File: src/rtl/stream_demux4_pkg.sv
// Shared types and constants for the 1-to-4 stream demultiplexer.
package stream_demux_pkg;

  localparam int LANES         = 4;
  localparam int SEL_W         = 2;
  localparam int CNT_W_DEFAULT = 16;

  // Same {s1,s0} encoding as the 4:1 select mux.
  typedef enum logic [SEL_W-1:0] {
    LANE_A = 2'b00,
    LANE_B = 2'b01,
    LANE_C = 2'b10,
    LANE_D = 2'b11
  } lane_e;

  typedef enum logic {
    SLOT_EMPTY = 1'b0,
    SLOT_FULL  = 1'b1
  } slot_state_e;

endpackage

File: src/rtl/stream_demux4_if.sv
// Input stream (word + lane select) and four output lanes of the demultiplexer.
interface stream_demux4_if #(
  parameter int WIDTH = 8
);

  logic               in_valid;
  logic               in_ready;
  logic [WIDTH-1:0]   in_data;
  logic               in_s0;
  logic               in_s1;
  logic [3:0]         out_valid;
  logic [3:0]         out_ready;
  logic [4*WIDTH-1:0] out_data;

  // master: word source and lane consumers; slave: the demultiplexer.
  modport master (
    output in_valid, in_data, in_s0, in_s1, out_ready,
    input  in_ready, out_valid, out_data
  );

  modport slave (
    input  in_valid, in_data, in_s0, in_s1, out_ready,
    output in_ready, out_valid, out_data
  );

endinterface

File: src/rtl/stream_demux4_lane_slot.sv
// One-entry valid/ready lane slot with EMPTY/FULL state.
// STREAM_DEMUX4_LANE_CNT_EN adds a saturating output-handshake counter.
module demux_lane_slot
  import stream_demux_pkg::*;
#(
  parameter int WIDTH = 8
`ifdef STREAM_DEMUX4_LANE_CNT_EN
  ,
  parameter int CNT_W = CNT_W_DEFAULT
`endif
) (
  input  logic             clk,
  input  logic             rst_n,
  input  logic             load,
  input  logic [WIDTH-1:0] din,
  input  logic             ready,
  output logic             valid,
  output logic [WIDTH-1:0] data
`ifdef STREAM_DEMUX4_LANE_CNT_EN
  ,
  output logic [CNT_W-1:0] cnt
`endif
);

  slot_state_e state, state_next;

  // NOTE: sequential state uses non-blocking assignments so every register
  // samples pre-edge values regardless of process ordering.
  always_ff @(posedge clk or negedge rst_n) begin
    if (!rst_n) state <= SLOT_EMPTY;
    else        state <= state_next;
  end

  // NOTE: default assigned first so no path leaves state_next unassigned,
  // which would otherwise infer a latch.
  always_comb begin
    state_next = state;
    unique case (state)
      SLOT_EMPTY: if (load)           state_next = SLOT_FULL;
      SLOT_FULL:  if (ready && !load) state_next = SLOT_EMPTY;
      default:                        state_next = SLOT_EMPTY;
    endcase
  end

  assign valid = (state == SLOT_FULL);

  // NOTE: the data register is reset because out_data must read zero in reset;
  // a pure storage array with no such observable requirement would not be.
  always_ff @(posedge clk or negedge rst_n) begin
    if (!rst_n)    data <= '0;
    else if (load) data <= din;
  end

`ifdef STREAM_DEMUX4_LANE_CNT_EN
  always_ff @(posedge clk or negedge rst_n) begin
    if (!rst_n)                          cnt <= '0;
    else if (valid && ready && ~&cnt)    cnt <= cnt + 1'b1;
  end
`endif

endmodule

File: src/rtl/stream_demux4.sv
// Registered 1-to-4 stream demultiplexer: select decode, in_ready mux, lane packing.
// STREAM_DEMUX4_LANE_CNT_EN adds the lane_cnt output (per-lane handshake counters).
module stream_demux4
  import stream_demux_pkg::*;
#(
  parameter int WIDTH = 8
`ifdef STREAM_DEMUX4_LANE_CNT_EN
  ,
  parameter int CNT_W = CNT_W_DEFAULT
`endif
) (
  input  logic                    clk,
  input  logic                    rst_n,
  stream_demux4_if.slave          bus
`ifdef STREAM_DEMUX4_LANE_CNT_EN
  ,
  output logic [LANES*CNT_W-1:0]  lane_cnt
`endif
);

  lane_e      sel;
  logic       accept;
  logic [3:0] load;

  assign sel = lane_e'({bus.in_s1, bus.in_s0});

  // Depends only on select and lane state, never on in_valid.
  assign bus.in_ready = !bus.out_valid[sel] || bus.out_ready[sel];
  assign accept       = bus.in_valid && bus.in_ready;

  for (genvar i = 0; i < LANES; i++) begin : g_lane
    assign load[i] = accept && (sel == lane_e'(i));

    demux_lane_slot #(
      .WIDTH (WIDTH)
`ifdef STREAM_DEMUX4_LANE_CNT_EN
      ,
      .CNT_W (CNT_W)
`endif
    ) u_slot (
      .clk   (clk),
      .rst_n (rst_n),
      .load  (load[i]),
      .din   (bus.in_data),
      .ready (bus.out_ready[i]),
      .valid (bus.out_valid[i]),
      .data  (bus.out_data[i*WIDTH +: WIDTH])
`ifdef STREAM_DEMUX4_LANE_CNT_EN
      ,
      .cnt   (lane_cnt[i*CNT_W +: CNT_W])
`endif
    );
  end

endmodule

File: src/flat_wrapper.sv
// flat-port wrapper written by rule: the top's interface ports become plain ports
module stream_demux4_flat import stream_demux_pkg::*;
#(
  parameter int WIDTH = 8

)
  (clk, rst_n, bus_in_valid, bus_in_data, bus_in_s0, bus_in_s1, bus_out_ready, bus_in_ready, bus_out_valid, bus_out_data);
  stream_demux4_if #(.WIDTH(WIDTH)) bus_i ();
  input  logic clk;
  input  logic rst_n;
  input wire logic [$bits(bus_i.in_valid)-1:0] bus_in_valid;
  input wire logic [$bits(bus_i.in_data)-1:0] bus_in_data;
  input wire logic [$bits(bus_i.in_s0)-1:0] bus_in_s0;
  input wire logic [$bits(bus_i.in_s1)-1:0] bus_in_s1;
  input wire logic [$bits(bus_i.out_ready)-1:0] bus_out_ready;
  output wire logic [$bits(bus_i.in_ready)-1:0] bus_in_ready;
  output wire logic [$bits(bus_i.out_valid)-1:0] bus_out_valid;
  output wire logic [$bits(bus_i.out_data)-1:0] bus_out_data;
  assign bus_i.in_valid = bus_in_valid;
  assign bus_i.in_data = bus_in_data;
  assign bus_i.in_s0 = bus_in_s0;
  assign bus_i.in_s1 = bus_in_s1;
  assign bus_i.out_ready = bus_out_ready;
  assign bus_in_ready = bus_i.in_ready;
  assign bus_out_valid = bus_i.out_valid;
  assign bus_out_data = bus_i.out_data;
  stream_demux4 #(.WIDTH(WIDTH)) u_core (.clk(clk), .rst_n(rst_n), .bus(bus_i));
endmodule
File: config.mk
export PLATFORM = asap7
export DESIGN_NAME = stream_demux4_flat
export DESIGN_NICKNAME = d
export VERILOG_FILES = /design/src/rtl/stream_demux4_pkg.sv /design/src/rtl/stream_demux4_if.sv /design/src/rtl/stream_demux4_lane_slot.sv /design/src/rtl/stream_demux4.sv /design/src/flat_wrapper.sv
export SDC_FILE = /design/constraint.sdc
export NUM_CORES = 1
export LEC_CHECK = 0
export BUFFER_PORTS_ARGS = -buffer_cell BUFx2_ASAP7_75t_R
export CAP_MARGIN = 0
export CORE_ASPECT_RATIO = 1.25
export CORE_MARGIN = 1
export CORE_UTILIZATION = 24
export CORNER = TC
export CTS_CLUSTER_DIAMETER = 25
export DETAILED_ROUTE_END_ITERATION = 8
export PLACE_DENSITY = 0.44
export SLEW_MARGIN = 40
export SYNTH_ARGS = -nofsm -noshare
export SYNTH_HDL_FRONTEND = slang
export SYNTH_SLANG_ARGS = --single-unit
File: constraint.sdc
# times in ps, capacitances in fF
create_clock -name clk -period 210 [get_ports clk]
set_input_delay 42 -clock clk [delete_from_list [all_inputs] [get_ports clk]]
set_output_delay 42 -clock clk [all_outputs]
set_load 2 [all_outputs]
==> results.yml, run 1 <==
run_status:
  violations: "setup timing"
  status: "complete, but fails checks"
routing:
  ant_nets: 0
  drc_errors: 0
  wire_per_inst_um: 1.84
  drt_iter0_drc: 40
  dr_total_vias: 1899
  viasPerCell: 5.36
  totalWireLength_um: 650
  drtPass1Iterations: 2
cells_and_area:
  final_util: 0.331
  drive_above_1_share: 0.400
  area_growth_pct: 35.8
  nNetsFinal: 286
  antenna_cells: 0
synth:
  synth-main-ff-cell: "DFFASRHQNx1"
  synth_seq_cells: 36
  synth.top_cells.by_count: "38 x INVx1, 36 x DFFASRHQNx1, 18 x OA21x2, 17 x AO21x1"
  synth_async_sr_flop_share: 1.00
  syn-cell-area_um2: 25.2
  yosysMostFrequentCell: "INVx1"
  ys_warn_count: 1
  syn_avg_cell_area_um2: 0.146
  synthTopCellsByArea: "DFFASRHQNx1 54%, OA21x2 7.3%, INVx1 6.6%, AO21x1 5.9%, AOI21x1 3.7%"
  synth_top_area_share: 0.541
  synthDistinctLibCells: 23
  ys_seq_area_frac: 0.541
  synth_cells: 173
  yosysTopAreaCell: "DFFASRHQNx1"
pwr:
  p_switching_w: 0.000180
  vdd_drop_max_mv: 4.60
  clkPwrFrac: 0.252
  seq_power_share: 0.423
  swShare: 0.324
  p_int_w: 0.000376
  power_density_mw_per_mm2: 16200
  power_leakage_nw: 22.1
  comb_power_share: 0.326
global_route:
  m2_usage: 0.116
  top_usage_layer: "M2"
  grt_pass1_wl_um: 961
  grt_use_m4: 0.0202
  grt_max_degree: 37
  grt_pass1_vias: 1845
  globalRoutem3Util: 0.103
  grt.overflow.total: 0
  grt.total_usage: 0.0523
die:
  dieArea_um2: 150
  start_util: 0.244
  chipWidth_um: 11.2
  core_um2: 103
  fp.dieH_um: 13.5
  rows: 42
  io_pins: 54
critical_path:
  slowest_stage: "DFFASRHQNx1"
  start_kind: "flip-flop"
  slowest_delay_ps: 64
  crit_type: "reg -> out"
  crit_required_ps: 168
  crit_family: "flip-flops"
  cp.arrival_ps: 232
  cp_cell_sequence: "OR3x1 > OA211x2 > AO21x1 > BUFx3"
  critPathCaptureType: "output pin"
  crit_buf_inv: 1
  crit_fanout: 2
timing:
  final.min_clock_period_ps: 274
  maxSlewHeadroom: 0.497
  clock-skew-final_ps: 2.47
  worst_slew_pin_slew_ps: 161
  max_freq_ghz: 3.65
  finalCritPeriodShare: 1.30
  fin_ws_ps: -64.0
  hold_viol: 0
  tns_ps: -70.1
  holdWs_ps: 12.4
  slew_violations: 0
  rsz0062_at_grt: "true"
  setup_viol: 4
place:
  portBuffers: 53
  dp_hpwl_um: 466
  place_congestion: 0.507
clock_tree:
  h-tree-depth: 2
  hold_buffers: 0
  path_clk_slew_ps: 23
  cts_max_path_buffers: 2
  cts_inserted_buffers: 5
  root_buffer: "BUFx4"
  clk_latency_ps: 56
  numClockSinks: 36
  cts_tree: "built"
run:
  drv_cap: 0
worst_hold_path:
  hold_class: "in -> reg"
## power groups by stage
stage	clock, W	sequential (W)	combinational (W)
2_1_floorplan	0	0.000239	0.000113
3_3_place_gp	0	0.000240	0.000177
3_5_place_dp	0	0.000241	0.000177
4_1_cts	0.000142	0.000236	0.000181
5_1_grt	0.000149	0.000237	0.000193
6_report	0.000140	0.000235	0.000181
## what timing repair did
action,4_1_cts,5_1_grt
endpoints found under the setup margin,4,17
endpoints found under the hold margin,0,0
gates resized for setup,8,3
pin swaps,1,2
setup buffers,2,2
cloned,0,1
## per-layer routing
layer / wire length, um / up-vias
M1: - / 727
M2: 253 / 1050
M3: 318 / 93
M4: 56 / 29
M5: 22 / 0
M6: 0 / 0
M7: 0 / -
## path summary, 6_finish.rpt
check                                                 from                              end  slack (ps)  cells past startpoint
max                          u_core.g_lane[2].u_slot.valid                     bus_in_ready         -64                      4
min                                       bus_out_ready[1]    u_core.g_lane[1].u_slot.valid          12                      3
max reg2reg                  u_core.g_lane[0].u_slot.valid  u_core.g_lane[0].u_slot.data[0]          12                      3
min reg2reg                u_core.g_lane[1].u_slot.data[0]  u_core.g_lane[1].u_slot.data[0]          69                      2
max in group asynchronous                            rst_n  u_core.g_lane[0].u_slot.data[0]         164                      1
min in group asynchronous                            rst_n    u_core.g_lane[2].u_slot.valid          13                      1
## cells by family (layout without fill, tap and decap cells)
family                 Yosys count  after routing  synth area share
buffers and inverters           52            113             0.122
AOI/OAI and AO/OA               47             48             0.187
and+or+nand+nor                 37             37             0.148
DFF                             36             36             0.541
other                            1             36           0.00173
## layout make-up
cell class	count	area [um^2]
clock buffers	7	0.787
repair buffers	66	5.29
well taps	84	2.45
inverters	39	1.76
clock inverters	1	0.0729
fillers	581	69.2
tie cells	36	1.57
multi-input cells	85	8.69
flip-flops and latches	36	13.6
## sequential cells by signal, summed over array words and instances (netlist names)
| signal | cells |
|---|---|
| u_core.g_lane.u_slot.valid | 4 |
| u_core.g_lane.u_slot.data | 32 |
## worst reg2reg max path: cells and delay by family (launching register included)
| family | cells | stage delay [ps] |
|---|---|---|
| AO/OA/AOI/OAI | 1 | 36 |
| AND/OR/NAND/NOR | 2 | 82 |
| flip-flops | 1 | 64 |
## stage by stage
step / cell area [um^2] / setup slack, ps / instances / total power, W
global route: 34.3 / -71.9 / 354 / 0.000579
floorplan: 26.8 / 8.80 / 208 / 0.000352
detailed placement: 32.7 / -3.66 / 342 / 0.000418
finish: 34.3 / -64.0 / 354 / 0.000556
global placement: 32.7 / -3.61 / 342 / 0.000417
CTS: 33.9 / -64.5 / 352 / 0.000558
## placed cells by master (no fill, tap or decap)
cell	netlist	layout
NAND2x2	1	1
DFFASRHQNx1	36	36
OR2x2	4	4
AO21x1	17	17
OAI21x1	1	1
AND4x1	2	2
BUFx10	0	1
OA21x2	18	18
OR3x1	2	2
BUFx6f	5	4
NAND2x1	2	2
INVx2	1	4
OA211x2	3	4
OR4x1	8	8
BUFx2	6	50
INVx1	38	35
AOI21x1	8	8
BUFx3	1	13
AND3x1	7	7
OR5x1	8	8
AND2x4	1	1
TIEHIx1	1	36
INVx3	0	1
BUFx4	0	5
NOR2x2	0	2
(Power assumes the default switching activity.)
==> inputs of run 2 (changes only) <==
Settings changed: PLACE_DENSITY 0.44 to 0.43.
==> results.yml, run 2 (synthesized netlist as in run 1, its figures left out) <==
place:
  portBuffers: 53
  place_ws_ps: -5.11
  dp_hpwl_um: 466
  dp.cells: 346
  placed_cell_area_um2: 33.2
  place_congestion: 0.511
clock_tree:
  clk_latency_ps: 54
  root_buffer: "BUFx4"
  path_clk_slew_ps: 21
  cts_inserted_buffers: 5
  numClockSinks: 36
  h-tree-depth: 2
  cts_tree: "built"
  cts_max_path_buffers: 2
  hold_buffers: 0
run_status:
  status: "complete, but fails checks"
  violations: "setup timing"
timing:
  hold_viol: 0
  rsz0062_at_grt: "true"
  slew_violations: 0
  max_freq_ghz: 3.70
  worst_slew_pin_slew_ps: 169
  clock-skew-final_ps: 2.19
  final.min_clock_period_ps: 271
  holdWs_ps: 11.5
  fin_ws_ps: -60.6
  finalCritPeriodShare: 1.29
  setup_viol: 2
  maxSlewHeadroom: 0.472
cells_and_area:
  nNetsFinal: 287
  largest_reg_flops: 32
  largest-register: "u_core.g_lane.u_slot.data"
  fin_area_um2: 34.4
  layout_common_cells: "51 x BUFx2, 36 x DFFASRHQNx1, 36 x TIEHIx1"
  final_util: 0.332
  drive_above_1_share: 0.399
  final_cell_count_no_fill: 355
  area_growth_pct: 36.2
  final_common_cell: "BUFx2"
  antenna_cells: 0
routing:
  m2Wirelength_um: 264
  m3WireLength_um: 296
  viasPerCell: 5.34
  ant_nets: 0
  totalWireLength_um: 634
  drc_errors: 0
  dr_total_vias: 1895
  m4_wirelength_um: 45
  drtPass1Iterations: 2
  wire_per_inst_um: 1.79
  drt_iter0_drc: 52
critical_path:
  critPathCaptureType: "output pin"
  start_kind: "flip-flop"
  crit_family: "flip-flops"
  slowest_stage: "DFFASRHQNx1"
  slowest_delay_ps: 62
  crit_type: "reg -> out"
  crit_fanout: 2
  crit_required_ps: 168
  cp_cell_sequence: "OR3x1 > OA211x2 > AO21x1 > BUFx3"
  cp.arrival_ps: 229
  crit_buf_inv: 1
  regToRegSetupSlack_ps: 13
global_route:
  grt_pass1_wl_um: 954
  grt_pass1_vias: 1827
  grt_max_degree: 37
  grt.total_usage: 0.0521
  grt.overflow.total: 0
pwr:
  power_density_mw_per_mm2: 16000
  power_leakage_nw: 22.4
  vdd_drop_max_mv: 3.71
die:
  start_util: 0.244
  dieArea_um2: 150
  rows: 42
  io_pins: 54
  chipWidth_um: 11.2
  fp.dieH_um: 13.5
  core_um2: 103
worst_hold_path:
  hold_class: "in -> async"
run:
  drv_cap: 0
## run 2: cell types whose count changed in the layout (fill, tap and decap cells not counted)
cell,change
INVx3,-1
BUFx6f,+2
BUFx8,+1
BUFx2,+1
NOR2x1,+1
BUFx10,-1
NOR2x2,-1
OA211x2,-1
## run 2: repair_timing
item	CTS	global route
resized for setup	9	1
pin swaps	1	1
setup endpoints to repair	4	4
setup buffers	3	0
## run 2: power by group
part           internal, W  total [W]  switching (W)
clock            0.0000682   0.000133      0.0000652
sequential        0.000219   0.000235      0.0000154
combinational    0.0000868   0.000181      0.0000941
## run 2: layout make-up
class                      instances  area (um^2)
fill                             546         69.1
sequential                        36         13.6
multi-input combinational         84         8.51
timing repair buffer              68         5.58
tap                               84         2.45
inverter                          39         1.76
tie                               36         1.57
clock buffer                       8        0.831
## run 2: routing by layer
layer,up-vias,track usage,part of all wire
M1,726,-,-
M2,1055,0.116,0.42
M3,81,0.101,0.47
M4,33,0.0199,0.071
M5,0,0.0182,0.044
M6,0,0,0
M7,-,0,0
## run 2: through the flow
stage / total power, W / setup TNS [ps]
detailed placement: 0.000420 / -5.11
CTS: 0.000556 / -67.9
finish: 0.000549 / -63.7
floorplan: 0.000352 / 0
global route: 0.000572 / -81.7
global placement: 0.000419 / -5.35
## run 2: final timing paths
kind | from | to | depth (start not counted)
max | u_core.g_lane[2].u_slot.valid | bus_in_ready | 4
min | rst_n | u_core.g_lane[1].u_slot.data[4] | 1
max reg2reg | u_core.g_lane[3].u_slot.valid | u_core.g_lane[3].u_slot.data[1] | 5
min reg2reg | u_core.g_lane[1].u_slot.data[1] | u_core.g_lane[1].u_slot.data[1] | 2
max in group asynchronous | rst_n | u_core.g_lane[0].u_slot.data[4] | 1
min in group clk | bus_out_ready[1] | u_core.g_lane[1].u_slot.valid | 3
## run 2: worst register-to-register path: stages (launching register included)
cell	delay, ps
DFFASRHQNx1	62
BUFx3	25
OA211x2	39
BUFx6f	25
AOI21x1	12
AO21x1	18
==> inputs of run 3 (changes only) <==
Settings changed: CTS_BUF_LIST from default to BUFx8_ASAP7_75t_R BUFx16f_ASAP7_75t_R.
==> results.yml, run 3 (synthesized netlist as in run 1, its figures left out) <==
global_route:
  grt_max_degree: 37
  grt.overflow.total: 0
  grt.total_usage: 0.0524
  grt_pass1_wl_um: 956
  grt_pass1_vias: 1833
critical_path:
  rr_worst_depth: 5
  r2r_start: "u_core.g_lane[3].u_slot.valid"
  reg2reg_to: "u_core.g_lane[3].u_slot.data[1]"
  crit_type: "reg -> out"
  critPathCaptureType: "output pin"
  regToRegSetupSlack_ps: 16
  crit_required_ps: 168
  cp.arrival_ps: 219
  crit_fanout: 2
  start_kind: "flip-flop"
cells_and_area:
  area_growth_pct: 36.2
  final_common_cell: "BUFx2"
  drive_above_1_share: 0.381
  fillCellCount: 538
  nNetsFinal: 286
  antenna_cells: 0
  largest_reg_flops: 32
  final_cell_count_no_fill: 354
  largest-register: "u_core.g_lane.u_slot.data"
  layout_common_cells: "50 x BUFx2, 38 x INVx1, 36 x DFFASRHQNx1, 36 x TIEHIx1, 18 x OA21x2"
timing:
  setup_viol: 1
  clock-skew-final_ps: 1.12
  hold_viol: 0
  tns_ps: -50.6
  fin_ws_ps: -50.6
  slew_violations: 0
  worst_slew_pin_slew_ps: 175
  max_freq_ghz: 3.84
  rsz0062_at_grt: "true"
  finalCritPeriodShare: 1.24
  maxSlewHeadroom: 0.453
  final.min_clock_period_ps: 261
place:
  dp.cells: 346
  dp_hpwl_um: 466
  portBuffers: 53
  place_congestion: 0.511
clock_tree:
  path_clk_slew_ps: 15
  root_buffer: "BUFx8"
  h-tree-depth: 2
  cts_tree: "built"
  hold_buffers: 0
  cts_max_path_buffers: 2
  clk_latency_ps: 46
  cts_inserted_buffers: 5
  numClockSinks: 36
die:
  start_util: 0.244
  core_um2: 103
  chipWidth_um: 11.2
  rows: 42
  dieArea_um2: 150
  io_pins: 54
  fp.dieH_um: 13.5
pwr:
  p_int_w: 0.000404
  power_leakage_nw: 22.4
  total_power_w: 0.000581
  power_density_mw_per_mm2: 16900
  seq_power_share: 0.406
  p_switching_w: 0.000177
  vdd_drop_max_mv: 4.62
  clkPwrFrac: 0.286
  swShare: 0.304
  comb_power_share: 0.307
routing:
  totalWireLength_um: 632
  drt_iter0_drc: 64
  drtPass1Iterations: 3
  ant_nets: 0
  wire_per_inst_um: 1.79
  dr_total_vias: 1876
  drc_errors: 0
  viasPerCell: 5.30
worst_hold_path:
  hold_class: "in -> async"
run_status:
  status: "complete, but fails checks"
  violations: "setup timing"
run:
  drv_cap: 0
## run 3: cell types whose count changed in the layout (fill, tap and decap cells not counted), sizes merged
cell | before | now
INV | 39 | 41
BUF | 76 | 73
## run 3: what timing repair did
| item | CTS | global route |
|---|---|---|
| gates resized for setup | 5 | 1 |
| setup buffers | 1 | 1 |
| hold endpoints to repair | 0 | 0 |
| setup endpoints to repair | 2 | 3 |
| pin swaps | 1 | 1 |
## run 3: layout make-up
| type | count | area (um^2) | area share |
|---|---|---|---|
| multi-input cells | 84 | 8.46 | 0.246 |
| clock buffers | 6 | 1.05 | 0.0305 |
| flip-flops and latches | 36 | 13.6 | 0.397 |
| well taps | 84 | 2.45 | 0.0712 |
| tie cells | 36 | 1.57 | 0.0458 |
| inverters | 39 | 1.75 | 0.0509 |
| repair buffers | 67 | 5.37 | 0.156 |
| clock inverters | 2 | 0.0875 | 0.00254 |
## run 3: through the flow
stage | hold slack, ps | utilization | setup WS (ps) | area [um^2]
floorplan | 20.8 | - | 8.80 | 26.8
global route | 21.1 | 0.332 | -56.2 | 34.4
finish | 19.3 | 0.332 | -50.6 | 34.4
global placement | 70.4 | 0.321 | -5.35 | 33.2
CTS | 21.7 | 0.333 | -52.0 | 34.5
detailed placement | 70.5 | 0.321 | -5.11 | 33.2
## run 3: how the worst max path moves through the flow
stage	start	end	slack, ps
2_1_floorplan	u_core.g_lane[2].u_slot.valid	bus_in_ready	9
3_3_place_gp	bus_in_s0	bus_in_ready	-5
3_5_place_dp	bus_in_s0	bus_in_ready	-5
4_1_cts	u_core.g_lane[2].u_slot.valid	bus_in_ready	-52
5_1_grt	u_core.g_lane[2].u_slot.valid	bus_in_ready	-56
6_report	u_core.g_lane[2].u_slot.valid	bus_in_ready	-51
## run 3: worst max-delay path, cell delays in order (launching register included)
cell and delay [ps]:
DFFASRHQNx1 60, OR3x1 33, OA211x2 36, AO21x1 23, BUFx3 20
## run 3: per-layer routing
layer  vias up  global-route usage  wire length [um]
M2        1039               0.116               262
M7           -                   0                 0
M1         724                   -                 -
M3          79               0.102               299
M6           0                   0                 0
M4          34              0.0207                41
M5           0              0.0182                28
## run 3: power groups by stage
stage          clock, W  combinational [W]  sequential [W]
2_1_floorplan         0           0.000113        0.000239
3_3_place_gp          0           0.000179        0.000240
3_5_place_dp          0           0.000180        0.000240
4_1_cts        0.000171           0.000183        0.000236
5_1_grt        0.000178           0.000190        0.000238
6_report       0.000166           0.000179        0.000236
